--- config.mk ---
export PLATFORM = ihp-sg13g2
export DESIGN_NAME = sprite_blit_ctrl
export DESIGN_NICKNAME = d
export VERILOG_FILES = /design/src/rtl/sprite_blit_ctrl.sv
export SDC_FILE = /design/constraint.sdc
export NUM_CORES = 1
export LEC_CHECK = 0
export ABC_AREA = 0
export BUFFER_PORTS_ARGS = -buffer_cell sg13g2_buf_2
export CAP_MARGIN = 20
export CORE_ASPECT_RATIO = 1.25
export CORE_UTILIZATION = 60
export CTS_BUF_LIST = sg13g2_buf_16
export DETAILED_ROUTE_END_ITERATION = 12
export PLACE_DENSITY = 0.89
export SETUP_SLACK_MARGIN = 0.02
export SLEW_MARGIN = 30
export SYNTH_ARGS = -nofsm -noshare
export SYNTH_HDL_FRONTEND = slang
export SYNTH_SLANG_ARGS = --single-unit
export TNS_END_PERCENT = 100
--- constraint.sdc ---
create_clock -name Clk -period 2.5 [get_ports Clk]
set_clock_uncertainty 0.1 [all_clocks]
set_input_delay 0.25 -clock Clk [delete_from_list [all_inputs] [get_ports Clk]]
set_output_delay 0.25 -clock Clk [all_outputs]
set_load 0.05 [all_outputs]
--- src/rtl/sprite_blit_ctrl.sv ---
// Blit sequencer: copies a w x h source rectangle into the 240x160 framebuffer with colour-key and clipping.
// Source address leads the framebuffer write by two cycles to cover the registered source read.
module sprite_blit_ctrl #(
  parameter int          FB_W = 240,
  parameter int          FB_H = 160,
  parameter int          AW   = 19,
  parameter logic [23:0] KEY  = 24'hFF00FF
) (
  input  logic          Clk,
  input  logic          Reset_h,
  input  logic          req_valid,
  output logic          req_ready,
  input  logic          req_src,
  input  logic [AW-1:0] req_src_base,
  input  logic [9:0]    req_src_stride,
  input  logic [8:0]    req_w,
  input  logic [7:0]    req_h,
  input  logic [8:0]    req_dst_x,
  input  logic [7:0]    req_dst_y,
  input  logic          req_key_en,
  output logic          src_sel,
  output logic [AW-1:0] src_read_address,
  input  logic [23:0]   src_data,
  output logic [AW-1:0] fb_write_address,
  output logic [23:0]   fb_data_In,
  output logic          fb_we,
  output logic          busy,
  output logic          done
);

  localparam logic [9:0]    FB_W10 = 10'(FB_W);
  localparam logic [9:0]    FB_H10 = 10'(FB_H);
  localparam logic [AW-1:0] FB_W_A = AW'(FB_W);

  typedef enum logic [1:0] {IDLE, RUN, DRAIN, DONE} state_t;

  state_t state, state_nxt;

  logic          accept, zero_size, last_col, last_row, pix_write;
  logic [8:0]    w_q, col, dst_x_q;
  logic [7:0]    h_q, row;
  logic [9:0]    stride_q;
  logic          key_en_q;
  logic [AW-1:0] src_row_base, fb_row_base, fb_addr;
  logic [AW-1:0] y_a, row0;
  logic [9:0]    abs_x, abs_y;

  // Stage 1: metadata for the pixel whose source data is on src_data this cycle.
  logic          s1_vld, s1_clip;
  logic [AW-1:0] s1_addr;

  assign req_ready = (state == IDLE);
  assign busy      = (state != IDLE);
  assign accept    = req_valid && req_ready;
  assign zero_size = (req_w == 9'd0) || (req_h == 8'd0);
  assign last_col  = (col == w_q - 9'd1);
  assign last_row  = (row == h_q - 8'd1);

  // Row start y*240 formed as y*256 - y*16, keeping multipliers off the accept path.
  assign y_a  = AW'(req_dst_y);
  assign row0 = (y_a << 8) - (y_a << 4);

  assign pix_write = s1_vld && !s1_clip && !(key_en_q && (src_data == KEY));

  always_ff @(posedge Clk) begin
    if (Reset_h) state <= IDLE;
    else         state <= state_nxt;
  end

  always_comb begin
    state_nxt = state;
    unique case (state)
      IDLE:    if (accept && !zero_size) state_nxt = RUN;
      RUN:     if (last_col && last_row) state_nxt = DRAIN;
      DRAIN:   state_nxt = DONE;
      DONE:    state_nxt = IDLE;
      default: state_nxt = IDLE;
    endcase
  end

  always_ff @(posedge Clk) begin
    if (Reset_h) begin
      done             <= 1'b0;
      fb_we            <= 1'b0;
      fb_write_address <= '0;
      fb_data_In       <= '0;
      src_read_address <= '0;
      src_sel          <= 1'b0;
      s1_vld           <= 1'b0;
      s1_clip          <= 1'b0;
      s1_addr          <= '0;
      w_q              <= '0;
      h_q              <= '0;
      stride_q         <= '0;
      dst_x_q          <= '0;
      key_en_q         <= 1'b0;
      col              <= '0;
      row              <= '0;
      src_row_base     <= '0;
      fb_row_base      <= '0;
      fb_addr          <= '0;
      abs_x            <= '0;
      abs_y            <= '0;
    end else begin
      done   <= 1'b0;
      fb_we  <= 1'b0;
      s1_vld <= 1'b0;

      if (accept) begin
        w_q              <= req_w;
        h_q              <= req_h;
        stride_q         <= req_src_stride;
        dst_x_q          <= req_dst_x;
        key_en_q         <= req_key_en;
        src_sel          <= req_src;
        src_read_address <= req_src_base;
        src_row_base     <= req_src_base;
        col              <= '0;
        row              <= '0;
        abs_x            <= {1'b0, req_dst_x};
        abs_y            <= {2'b00, req_dst_y};
        fb_row_base      <= row0;
        fb_addr          <= row0 + AW'(req_dst_x);
        if (zero_size) done <= 1'b1;
      end

      if (state == RUN) begin
        s1_vld  <= 1'b1;
        s1_addr <= fb_addr;
        s1_clip <= (abs_x >= FB_W10) || (abs_y >= FB_H10);
        if (last_col) begin
          col              <= '0;
          row              <= row + 8'd1;
          src_row_base     <= src_row_base + AW'(stride_q);
          src_read_address <= src_row_base + AW'(stride_q);
          fb_row_base      <= fb_row_base + FB_W_A;
          fb_addr          <= fb_row_base + FB_W_A + AW'(dst_x_q);
          abs_x            <= {1'b0, dst_x_q};
          abs_y            <= abs_y + 10'd1;
        end else begin
          col              <= col + 9'd1;
          src_read_address <= src_read_address + AW'(1);
          fb_addr          <= fb_addr + AW'(1);
          abs_x            <= abs_x + 10'd1;
        end
      end

      if (state == DONE) done <= 1'b1;

      // Suppressed slots leave address/data untouched; only fb_we marks a real write.
      if (pix_write) begin
        fb_we            <= 1'b1;
        fb_write_address <= s1_addr;
        fb_data_In       <= src_data;
      end
    end
  end

endmodule

Word-level counts from Yosys, hierarchy flattened:

Cells that the tools add are included.

* output and inout bits: 67
* flip-flop bits (word level): 219
* bits of input ports: 92
* logic and storage cells: 94

* muxes and demuxes: 32
* add/sub/neg operators: 13
* equality and inequality tests: 8
* reduce and logical (&&, ||, !) cells: 17
* $lt $le $gt $ge: 2

Operator list (count)
* $mux W19: 12
* $mux W10: 6
* $add A19 B1 Y19 const B: 2
* $mux W9: 3
* $eq A24 B24 Y1 const B: 1
* $mux W8: 3
* $add A10 B1 Y10 const B: 2
* $ge A10 B8 Y1 const B: 2
* $add A19 B10 Y19: 1
* $add A19 B8 Y19 const B: 1
* $add A19 B9 Y19: 1
* $add A17 B10 Y18: 1
* $sub A16 B12 Y17: 1
* $add A9 B1 Y9 const B: 1
* $eq A9 B9 Y1: 1
* $logic_not A9 Y1: 1
* $sub A9 B1 Y9 const B: 1
* $add A8 B1 Y8 const B: 1
* $eq A8 B8 Y1: 1
* $logic_not A8 Y1: 1
* $pmux W2 S4: 1
* $sub A8 B1 Y8 const B: 1
* $logic_and A1 B1 Y1: 6
* $mux W1: 5
* other kinds (10): 16

Logic depth before layout (Yosys ltp):

Gate-level depths: netlist (run 1).

* depth after elaboration: 6
* gate-level depth with buffers: 14
* mapped depth without buffers: 9

Least setup slack after synthesis (run 1):

No wires, ideal clock.

* kind: flip-flop to flip-flop
* from: register src_read_address[0]
* to: register src_read_address[18]
* slack: 462 ps
* required time: 2274 ps
* library setup time: 126 ps
* stages on the path, launching flop included: 14
* path buffers: 4
* clock period less this slack: 2038 ps
* data arrival time: 1813 ps
* path through: dfrbpq_1 buf_4 and4_1 buf_2 nand4_1 buf_2 nor4_2 nand4_1 buf_2 nor3_2 and2_1 o21ai_1 a221oi_1 o21ai_1

* word-level cells in the longest chain between the ends: 3

Ends and longest elaborated chain
* start, declared: RTL line 22 `output logic [AW-1:0] src_read_address,`
* start signal, assigned: RTL line 116 `src_read_address <= req_src_base;`
* start signal, assigned: RTL line 135 `src_read_address <= src_row_base + AW'(stride_q);`
* start signal, assigned: RTL line 142 `src_read_address <= src_read_address + AW'(1);`
* $add A19 B1 Y19: RTL line 142
* $mux W19: RTL line 131 `if (last_col) begin`
* $mux W19: RTL line 127 `if (state == RUN) begin`

No other way between the ends.
A chain may end at the register's enable or synchronous reset.

Worst setup path after layout (run 1):

* from: register w_q[0]
* to: register fb_addr[11]

* word-level cells in the longest chain between the ends: 4

Ends and longest elaborated chain
* start, declared: RTL line 40 `logic [8:0] w_q, col, dst_x_q;`
* start signal, assigned: RTL line 110 `w_q <= req_w;`
* $sub A9 B1 Y9: RTL line 56 `assign last_col = (col == w_q - 9'd1);`
* $eq A9 B9 Y1: RTL line 56
* $mux W19: RTL line 131
* $mux W19: RTL line 127
* end signal, assigned: RTL line 123 `fb_addr <= row0 + AW'(req_dst_x);`
* end signal, assigned: RTL line 137 `fb_addr <= fb_row_base + FB_W_A + AW'(dst_x_q);`
* end signal, assigned: RTL line 143 `fb_addr <= fb_addr + AW'(1);`
* end, declared: RTL line 44 `logic [AW-1:0] src_row_base, fb_row_base, fb_addr;`

No other way between the ends.

==> results of run 1 <==
==> critical path, cell delays in order (launching register included) <==
cell      delay [ns]
dfrbpq_1        0.20
or3_1           0.17
or4_1           0.21
a21oi_1         0.09
a221oi_1        0.12
nor3_1          0.30
buf_1           0.27
buf_1           0.15
buf_1           0.16
nor2b_1         0.08
o21ai_1         0.12
a221oi_1        0.11
a21o_1          0.12
==> worst paths after layout <==
path	start	endpoint	slack, ns	cells past startpoint
max	w_q[0]$_SDFFE_PP0P_	fb_addr[11]$_SDFFE_PP0P_	0.19	12
min	req_src_stride[3]	stride_q[3]$_SDFFE_PP0P_	0.07	3
max reg2reg	w_q[0]$_SDFFE_PP0P_	fb_addr[11]$_SDFFE_PP0P_	0.19	12
min reg2reg	s1_addr[7]$_SDFFE_PP0P_	s1_addr[7]$_SDFFE_PP0P_	0.20	2
==> registers in the layout (all words and copies together), names as in the netlist, 8 cells and up <==
name              flops
abs_x                10
fb_write_address     19
abs_y                10
src_read_address     19
stride_q             10
row                   8
s1_addr              19
fb_data_In           24
dst_x_q               9
src_row_base         19
col                   9
w_q                   9
h_q                   8
fb_addr              19
fb_row_base          19
==> stage by stage <==
stage,utilization,cells,instance area (um^2)
2_1_floorplan,-,2041,27900
3_3_place_gp,0.656,2116,28200
4_1_cts,0.692,2150,29800
3_5_place_dp,0.656,2116,28200
5_1_grt,0.692,2150,29800
6_report,0.692,2150,29800
==> logic make-up (layout without fill, tap and decap cells) <==
logic type                count (synthesis)  in the layout
AOI/OAI and AO/OA                       437            437
xor gates and xnor gates                 90             90
muxes                                    58             58
other                                     1            219
DFF                                     219            219
and+or+nand+nor                         726            726
buffers and inverters                   292            401
==> power groups by stage <==
stage	clock network (mW)	logic (mW)	registers [mW]
after global routing	3.17	1.13	5.11
final	3.02	1.03	5.09
after floorplan	0	0.767	5.12
after global placement	0	0.972	5.11
after CTS	3.04	1.01	5.09
after detailed placement	0	1.00	5.12
==> layer usage <==
layer   vias to the layer above  track usage
Metal3                      611        0.172
Metal4                        2      0.00809
Metal2                     6258        0.324
Metal5                        -            0
Metal1                     6773            -
==> cell type report <==
cell class,instances,area share
multi-input cells,1311,0.437
tie cells,219,0.0534
flip-flops and latches,219,0.360
repair buffers,308,0.0865
clock buffers,34,0.0518
inverters,59,0.0108
==> placed cells by master (no fill, tap or decap), drive strengths merged <==
| cell | count |
|---|---|
| mux2 | 58 |
| and4 | 6 |
| nand3 | 33 |
| nor4 | 22 |
| xor2 | 23 |
| a21oi | 184 |
| and2 | 78 |
| a22oi | 47 |
| nand2b | 38 |
| a21o | 27 |
| buf | 342 |
| xnor2 | 67 |
| or3 | 8 |
| nor2b | 31 |
| nor3 | 63 |
| o21ai | 132 |
| tiehi | 219 |
| a221oi | 47 |
| and3 | 12 |
| nand4 | 26 |
| or2 | 22 |
| nor2 | 150 |
| nand3b | 12 |
| or4 | 3 |
| nand2 | 222 |
| dfrbpq | 219 |
| inv | 59 |
==> summary.md, run 1 <==
| Metric | Value |
|---|---|
| Post-synthesis mux area share | `0.0400` |
| DP HPWL | `between 40 and 50 mm` |
| Via Count | `13.6k` |
| CTS resizes | `0` |
| Well Taps | `0` |
| Main combinational cell family by area after synthesis | `simple AND/OR/NAND/NOR gates` |
| Avg WL per Cell | `roughly 26 um` |
| Final setup violation count | `0` |
| Peak VDD IR | `5.08 mV` |
| Initial Utilization | `0.611` |
| Syn Std Cell Area | `26300 um^2` |
| Vias per inst | `6.35` |
| Net Switching | `1.82 mW` |
| Die Area | `59800 um^2` |
| Pins over their fanout limit | `0` |
| Gr ovfl total | `0` |
| Sw Ratio | `0.199` |
| 1st-iter DRT viols | `roughly 1.1k` |
| Clock-pin slew on the worst setup and hold paths | `0.02 ns` |
| Synth cell count leaders | `dfrbpq_1 (219), nand2_1 (219), a21oi_1 (184), buf_1 (157), nor2_1 (147)` |
| Ys Warns | `1` |
| GP Congestion | `0.512` |
| Initial antenna violation count | `0` |
| Max-cap viol count | `0` |
| Dpl ws | `0.208 ns` |
| Die width | `roughly 220 um` |
| CTS tree | `done` |
| CP max FO | `7` |
| Synth top area cells | `dfrbpq_1 (41%), a21oi_1 (6.3%), nand2_1 (6.0%), o21ai_1 (4.6%), buf_1 (4.3%)` |
| Tot Pwr | `9.15 mW` |
| Number of synthesized register bits | `219` |
| Clk sink count | `219` |
| Worst-skew pair later-pin latency | `0.25 ns` |
| Post-synth top area cell | `dfrbpq_1` |
| Primary FF master, synth | `dfrbpq_1` |
| Leak | `995 nW` |
| Core Rows | `61` |
| Pwr dens | `about 300 nW/um^2` |
| Ratio of cells with drive above 1 in the final layout | `0.103` |
| Fin crit period | `2.31 ns` |
| Top sig layer | `Metal5` |
| Vias in the first global route | `13.1k` |
| Slew HR | `0.812` |
| First-pass GRT wire length | `88.6 mm` |
| Actual slew at the worst max-slew pin | `0.473 ns` |
| Drt total wl | `56.7 mm` |
| Die Span Y | `269 um` |
| Flip-flop and latch area | `10700 um^2` |
| Crit Path Class | `register to register` |
| FMAX | `0.432 GHz` |
| Largest net degree at the start of global routing | `9` |
| PortBufs | `158` |
| Fin Hold WS | `0.0743 ns` |
| TNS Setup | `0 ns` |
| CTS max path bufs | `3` |
| Num CTS Buffers | `33` |
| H-tree levels | `2` |
| Post-synthesis simple-gate area fraction | `0.238` |
| Critical Path RT | `around 2.5 ns` |
| Post-synthesis sequential area ratio | `0.408` |
| Drt pass-1 iters | `5` |
| Antenna-violating nets left | `0` |
| Compound-Gate Fraction of Synth Area | `0.167` |
| # diodes | `0` |
| Fillers | `slightly above 2k` |
| Crit path DAT | `between 2 and 2.5 ns` |
| Pint | `7.33 mW` |
| GRT Total Usage | `0.122` |
| Setup bufs post-CTS | `0` |
| Comb pwr share | `0.113` |
| Nets | `between 2k and 2.5k` |
| Run status | `finished, final reports clean` |
| Clock share of power | `0.331` |
| RSZ-0062 raised after global routing | `false` |
| Fin crit share | `0.925` |
| Metal3 wire len | `22.8 mm` |
| Top-area cell type share of the netlist area | `0.408` |
| Multi-input combinational cell area | `13000 um^2` |
| Sequential Power Share | `0.556` |
| Area grow syn2layout | `13.2%` |
| XOR/XNOR Fraction of Synth Area | `0.0497` |
| CTS Hold Bufs | `0` |
| Root buffer cell | `buf_16` |
| Core area | `43100 um^2` |
| Pins Over Slew Limit | `0` |
| Final worst setup slack | `0.187 ns` |
| Startpoint Class | `register` |
| Cell count after synthesis | `~1.8k` |
| DRC violations left | `0` |
| Metal2 wire length | `30.0 mm` |
| Yosys cell types | `37` |
| Io pins | `159` |
| Metal4 wire length | `3.85 mm` |
| Setup crit end kind | `register` |
| Hold Path Class | `input pin to register` |
| Final hold vios | `0` |
| Synth Area per Inst | `~14 um^2` |
Note: power is estimated with default switching activity, not from simulation.
==> inputs of run 2 (changes only) <==
CORE_ASPECT_RATIO = 0.8   (was 1.25)
CORE_UTILIZATION = 61   (was 60)
MAX_ROUTING_LAYER = Metal4   (was unset)
PLACE_DENSITY = 0.91   (was 0.89)
clock period = 2.95 ns   (was 2.5 ns; I/O delays follow)
==> summary.md, run 2 (same netlist as run 1, synthesis figures left out) <==
| Metric | Value |
|---|---|
| R2R Setup Slk | `0.29 ns (was 0.19 ns)` |
| Final setup violation count | `0 (unchanged)` |
| Fin crit period | `2.66 ns (was 2.31 ns)` |
| Multi-input combinational cell area | `13000 um^2 (unchanged)` |
| CTS Hold Bufs | `0 (unchanged)` |
| CP max FO | `8 (was 7)` |
| Biggest register | `fb_data_In (unchanged)` |
| Run status | `finished, final reports clean (unchanged)` |
| Vias per inst | `6.30 (was 6.35)` |
| Core Rows | `48 (was 61)` |
| First-pass GRT wire length | `88.1 mm (was 88.6 mm)` |
| Most frequent cells in the layout | `nand2_1 (219), dfrbpq_1 (219), tiehi (219), a21oi_1 (184), buf_2 (164) (was nand2_1 (219), dfrbpq_1 (219), tiehi (219), a21oi_1 (184), buf_2 (166))` |
| Gr ovfl total | `0 (unchanged)` |
| Comb pwr share | `0.112 (was 0.113)` |
| Well Taps | `0 (unchanged)` |
| Setup crit end kind | `register (unchanged)` |
| GP Congestion | `0.676 (was 0.512)` |
| Pins over their fanout limit | `0 (unchanged)` |
| FMAX | `0.375 GHz (was 0.432 GHz)` |
| Final hold vios | `0 (unchanged)` |
| Layout Utilization | `0.704 (was 0.692)` |
| Final instance area | `29600 um^2 (was 29800 um^2)` |
| Tot Pwr | `7.75 mW (was 9.15 mW)` |
| TNS Setup | `0 ns (unchanged)` |
| Drt pass-1 iters | `5 (unchanged)` |
| Pwr dens | `261 nW/um^2 (was 307 nW/um^2)` |
| Net Switching | `1.54 mW (was 1.82 mW)` |
| Peak VDD IR | `5.26 mV (was 5.08 mV)` |
| Max FFs per register | `24 (unchanged)` |
| Io pins | `159 (unchanged)` |
| Largest net degree at the start of global routing | `9 (unchanged)` |
| Slew HR | `0.744 (was 0.812)` |
| 1st-iter DRT viols | `955 (was 1113)` |
| Die Area | `59000 um^2 (was 59800 um^2)` |
| Fin crit share | `0.903 (was 0.925)` |
| Initial antenna violation count | `0 (unchanged)` |
| Worst-skew pair later-pin latency | `0.25 ns (about the same)` |
| Hold Path Class | `input pin to register (unchanged)` |
| Crit path DAT | `2.68 ns (was 2.34 ns)` |
| RSZ-0062 raised after global routing | `false (unchanged)` |
| Critical Path RT | `2.96 ns (was 2.53 ns)` |
| Flip-flop and latch area | `10700 um^2 (unchanged)` |
| CTS resizes | `0 (unchanged)` |
| Antenna-violating nets left | `0 (unchanged)` |
| PortBufs | `158 (unchanged)` |
| Via Count | `13.5k (was 13.6k)` |
| Clock-pin slew on the worst setup and hold paths | `0.03 ns (was 0.02 ns)` |
| Sw Ratio | `0.199 (about the same)` |
| Fillers | `2014 (was 2066)` |
| Die Span Y | `221 um (was 269 um)` |
| CTS max path bufs | `3 (unchanged)` |
| Nets | `2229 (was 2243)` |
| Startpoint Class | `register (unchanged)` |
| Max-cap viol count | `0 (unchanged)` |
| Actual slew at the worst max-slew pin | `0.642 ns (was 0.473 ns)` |
| Drt total wl | `56.5 mm (was 56.7 mm)` |
| Clock share of power | `0.330 (was 0.331)` |
| Initial Utilization | `0.625 (was 0.611)` |
| # diodes | `0 (unchanged)` |
| Vias in the first global route | `13.2k (was 13.1k)` |
| Avg WL per Cell | `26.5 um (was 26.4 um)` |
| DP Area | `28100 um^2 (was 28200 um^2)` |
| CTS tree | `done (unchanged)` |
| DP HPWL | `44.5 mm (was 43.9 mm)` |
| Sequential Power Share | `0.557 (was 0.556)` |
| H-tree levels | `2 (unchanged)` |
| Clk sink count | `219 (unchanged)` |
| Leak | `939 nW (was 995 nW)` |
| Area grow syn2layout | `12.7% (was 13.2%)` |
| Num CTS Buffers | `33 (unchanged)` |
| Die width | `267 um (was 222 um)` |
| Core area | `42100 um^2 (was 43100 um^2)` |
| DRC violations left | `0 (unchanged)` |
| Pins Over Slew Limit | `0 (unchanged)` |
| GRT Total Usage | `0.171 (was 0.122)` |
| Root buffer cell | `buf_16 (unchanged)` |
| Ratio of cells with drive above 1 in the final layout | `0.101 (was 0.103)` |
| Setup bufs post-CTS | `0 (unchanged)` |
| Pint | `6.20 mW (was 7.33 mW)` |
| Crit Path Class | `register to register (unchanged)` |
run 2: worst max-delay path, cell delays in order, from the launching register on:
cell and delay (ns):
dfrbpq_1 0.20, or3_1 0.17, or4_1 0.21, a21oi_1 0.10, a221oi_1 0.13, nor3_1 0.55, buf_2 0.27, buf_2 0.15
buf_1 0.17, a21o_1 0.15, o21ai_1 0.07, a21o_1 0.13, a221oi_1 0.12
run 2: path summary, 6_finish.rpt:
kind                             endpoint                    start  cells past startpoint
setup / recovery  fb_addr[3]$_SDFFE_PP0P_      w_q[0]$_SDFFE_PP0P_                     12
hold / removal       src_sel$_SDFFE_PP0P_                  req_src                      3
setup reg to reg  fb_addr[3]$_SDFFE_PP0P_      w_q[0]$_SDFFE_PP0P_                     12
hold reg to reg   s1_addr[6]$_SDFFE_PP0P_  s1_addr[6]$_SDFFE_PP0P_                      2
run 2: layout make-up:
cell class / count / share of cell area
timing repair buffer: 294 / 0.0821
sequential: 219 / 0.362
multi-input combinational: 1311 / 0.439
clock buffer: 34 / 0.0520
inverter: 59 / 0.0108
tie: 219 / 0.0536
run 2: per-stage QoR:
stage,setup slack [ns],hold slack (ns),std cells
2_1_floorplan,0.912,0.175,2041
3_3_place_gp,0.487,0.186,2102
3_5_place_dp,0.372,0.196,2102
4_1_cts,0.342,0.0869,2136
5_1_grt,0.153,0.0919,2136
6_report,0.286,0.120,2136
run 2: layer usage:
layer / wire (um) / part of all wire / vias to the layer above / global-route usage
Metal1: - / - / 6737 / -
Metal2: 29000 / 0.51 / 6120 / 0.315
Metal3: 24100 / 0.43 / 607 / 0.185
Metal4: 3410 / 0.060 / 0 / 0.00713
Metal5: 0 / 0 / - / -
run 2: power groups by stage:
stage	Combinational (mW)	Sequential, mW	Clock [mW]
after detailed placement	0.846	4.34	0
after floorplan	0.650	4.33	0
after CTS	0.854	4.31	2.57
after global placement	0.818	4.34	0
final	0.871	4.32	2.56
after global routing	0.954	4.33	2.68
==> inputs of run 3 (changes only) <==
CORE_UTILIZATION = 45   (was 61)
PLACE_DENSITY = 0.71   (was 0.91)
==> summary.md, run 3 (same netlist as run 1, synthesis figures left out) <==
| Metric | Value |
|---|---|
| Run status | `finished, final reports clean (unchanged)` |
| Pins Over Slew Limit | `0 (unchanged)` |
| Via Count | `13.0k (was 13.5k)` |
| Fin Hold WS | `0.116 ns (was 0.120 ns)` |
| Clk sink count | `219 (unchanged)` |
| Dpl ws | `0.588 ns (was 0.372 ns)` |
| Die Span Y | `251 um (was 221 um)` |
| Slew HR | `0.784 (was 0.744)` |
| Largest net degree at the start of global routing | `9 (unchanged)` |
| CTS Hold Bufs | `0 (unchanged)` |
| Area grow syn2layout | `12.8% (was 12.7%)` |
| Core area | `57100 um^2 (was 42100 um^2)` |
| Setup crit end kind | `register (unchanged)` |
| CTS max path bufs | `3 (unchanged)` |
| Die width | `305 um (was 267 um)` |
| Setup bufs post-CTS | `0 (unchanged)` |
| RSZ-0062 raised after global routing | `false (unchanged)` |
| Worst-skew pair later-pin latency | `0.26 ns (was 0.25 ns)` |
| Max-cap viol count | `0 (unchanged)` |
| Vias per inst | `6.06 (was 6.30)` |
| Pwr dens | `261 nW/um^2 (about the same)` |
| DP HPWL | `45.0 mm (was 44.5 mm)` |
| Pins over their fanout limit | `0 (unchanged)` |
| Well Taps | `0 (unchanged)` |
| Antenna-violating nets left | `0 (unchanged)` |
| Final hold vios | `0 (unchanged)` |
| Biggest register | `fb_data_In (unchanged)` |
| Drt pass-1 iters | `5 (unchanged)` |
| Startpoint Class | `register (unchanged)` |
| Initial antenna violation count | `0 (unchanged)` |
| TNS Setup | `0 ns (unchanged)` |
| Actual slew at the worst max-slew pin | `0.542 ns (was 0.642 ns)` |
| Gr ovfl total | `0 (unchanged)` |
| Core Rows | `56 (was 48)` |
| Crit Path Class | `register to register (unchanged)` |
| Max FFs per register | `24 (unchanged)` |
| Fin crit share | `0.814 (was 0.903)` |
| Cells after DPL | `2106 (was 2102)` |
| Vias in the first global route | `13.3k (was 13.2k)` |
| Critical Path RT | `2.98 ns (was 2.96 ns)` |
| Root buffer cell | `buf_16 (unchanged)` |
| H-tree levels | `2 (unchanged)` |
| Hold Path Class | `input pin to register (unchanged)` |
| Initial Utilization | `0.461 (was 0.625)` |
| Leak | `1850 nW (was 939 nW)` |
| GRT Total Usage | `0.131 (was 0.171)` |
| Die Area | `76700 um^2 (was 59000 um^2)` |
| Io pins | `159 (unchanged)` |
| PortBufs | `158 (unchanged)` |
| Clock-pin slew on the worst setup and hold paths | `0.03 ns (about the same)` |
| GP Congestion | `0.647 (was 0.676)` |
| CTS tree | `done (unchanged)` |
| Nets | `2233 (was 2229)` |
| Final instance area | `29700 um^2 (was 29600 um^2)` |
| Num CTS Buffers | `33 (unchanged)` |
| CP max FO | `8 (unchanged)` |
| Fin crit period | `2.40 ns (was 2.66 ns)` |
| Peak VDD IR | `7.60 mV (was 5.26 mV)` |
| Tot Pwr | `7.75 mW (about the same)` |
| DP Area | `28100 um^2 (about the same)` |
| Most frequent cells in the layout | `nand2_1 (219), dfrbpq_1 (219), tiehi (219), a21oi_1 (184), buf_2 (163) (was nand2_1 (219), dfrbpq_1 (219), tiehi (219), a21oi_1 (184), buf_2 (164))` |
| Drt total wl | `56.5 mm (about the same)` |
| Layout Utilization | `0.519 (was 0.704)` |
| 1st-iter DRT viols | `820 (was 955)` |
| Crit path DAT | `2.43 ns (was 2.68 ns)` |
| FMAX | `0.416 GHz (was 0.375 GHz)` |
| Final worst setup slack | `0.548 ns (was 0.286 ns)` |
| Final setup violation count | `0 (unchanged)` |
| DRC violations left | `0 (unchanged)` |
| Avg WL per Cell | `26.4 um (was 26.5 um)` |
| First-pass GRT wire length | `87.5 mm (was 88.1 mm)` |
| CTS resizes | `0 (unchanged)` |
| Non-filler cells, final | `2140 (was 2136)` |
| Fillers | `3290 (was 2014)` |
| # diodes | `0 (unchanged)` |
| Ratio of cells with drive above 1 in the final layout | `0.100 (was 0.101)` |
==> run 3: cell types whose count changed in the layout (fill, tap and decap cells not counted), sizes merged <==
cell,before,now
buf,328,332
==> run 3: final timing paths <==
check                                from                                end  slack, ns  depth (start not counted)
hold / removal          req_src_stride[9]           stride_q[9]$_SDFFE_PP0P_       0.12                          3
hold reg to reg   s1_addr[5]$_SDFFE_PP0P_            s1_addr[5]$_SDFFE_PP0P_       0.20                          2
setup / recovery      w_q[0]$_SDFFE_PP0P_  src_read_address[18]$_SDFFE_PP0P_       0.55                         11
setup reg to reg      w_q[0]$_SDFFE_PP0P_  src_read_address[18]$_SDFFE_PP0P_       0.55                         11
==> run 3: final cells by class <==
class / instances / area, um^2 / share of cell area
timing repair buffer: 298 / 2460 / 0.0829
clock buffer: 34 / 1540 / 0.0520
tie: 219 / 1590 / 0.0536
inverter: 59 / 321 / 0.0108
multi-input combinational: 1311 / 13000 / 0.439
sequential: 219 / 10700 / 0.362
==> run 3: per-layer routing <==
layer	global-route usage	vias up	wire, um
Metal1	-	6732	-
Metal2	0.221	5898	28100
Metal3	0.161	348	26300
Metal4	0.00204	0	2090
Metal5	-	-	0
==> run 3: worst max-delay path, cell delays in order, from the launching register on <==
cell and delay (ns):
dfrbpq_1 0.20, or3_1 0.17, or4_1 0.20, xor2_1 0.11, a221oi_1 0.23, nor3_1 0.14, buf_1 0.18, nand2b_1 0.37
buf_1 0.24, o21ai_1 0.13, a221oi_1 0.11, o21ai_1 0.09
==> run 3: power breakdown <==
part	internal [mW]	switching, mW	total (mW)
clock	1.68	0.899	2.58
sequential	4.21	0.107	4.31
combinational	0.322	0.536	0.858
total	6.21	1.54	7.75
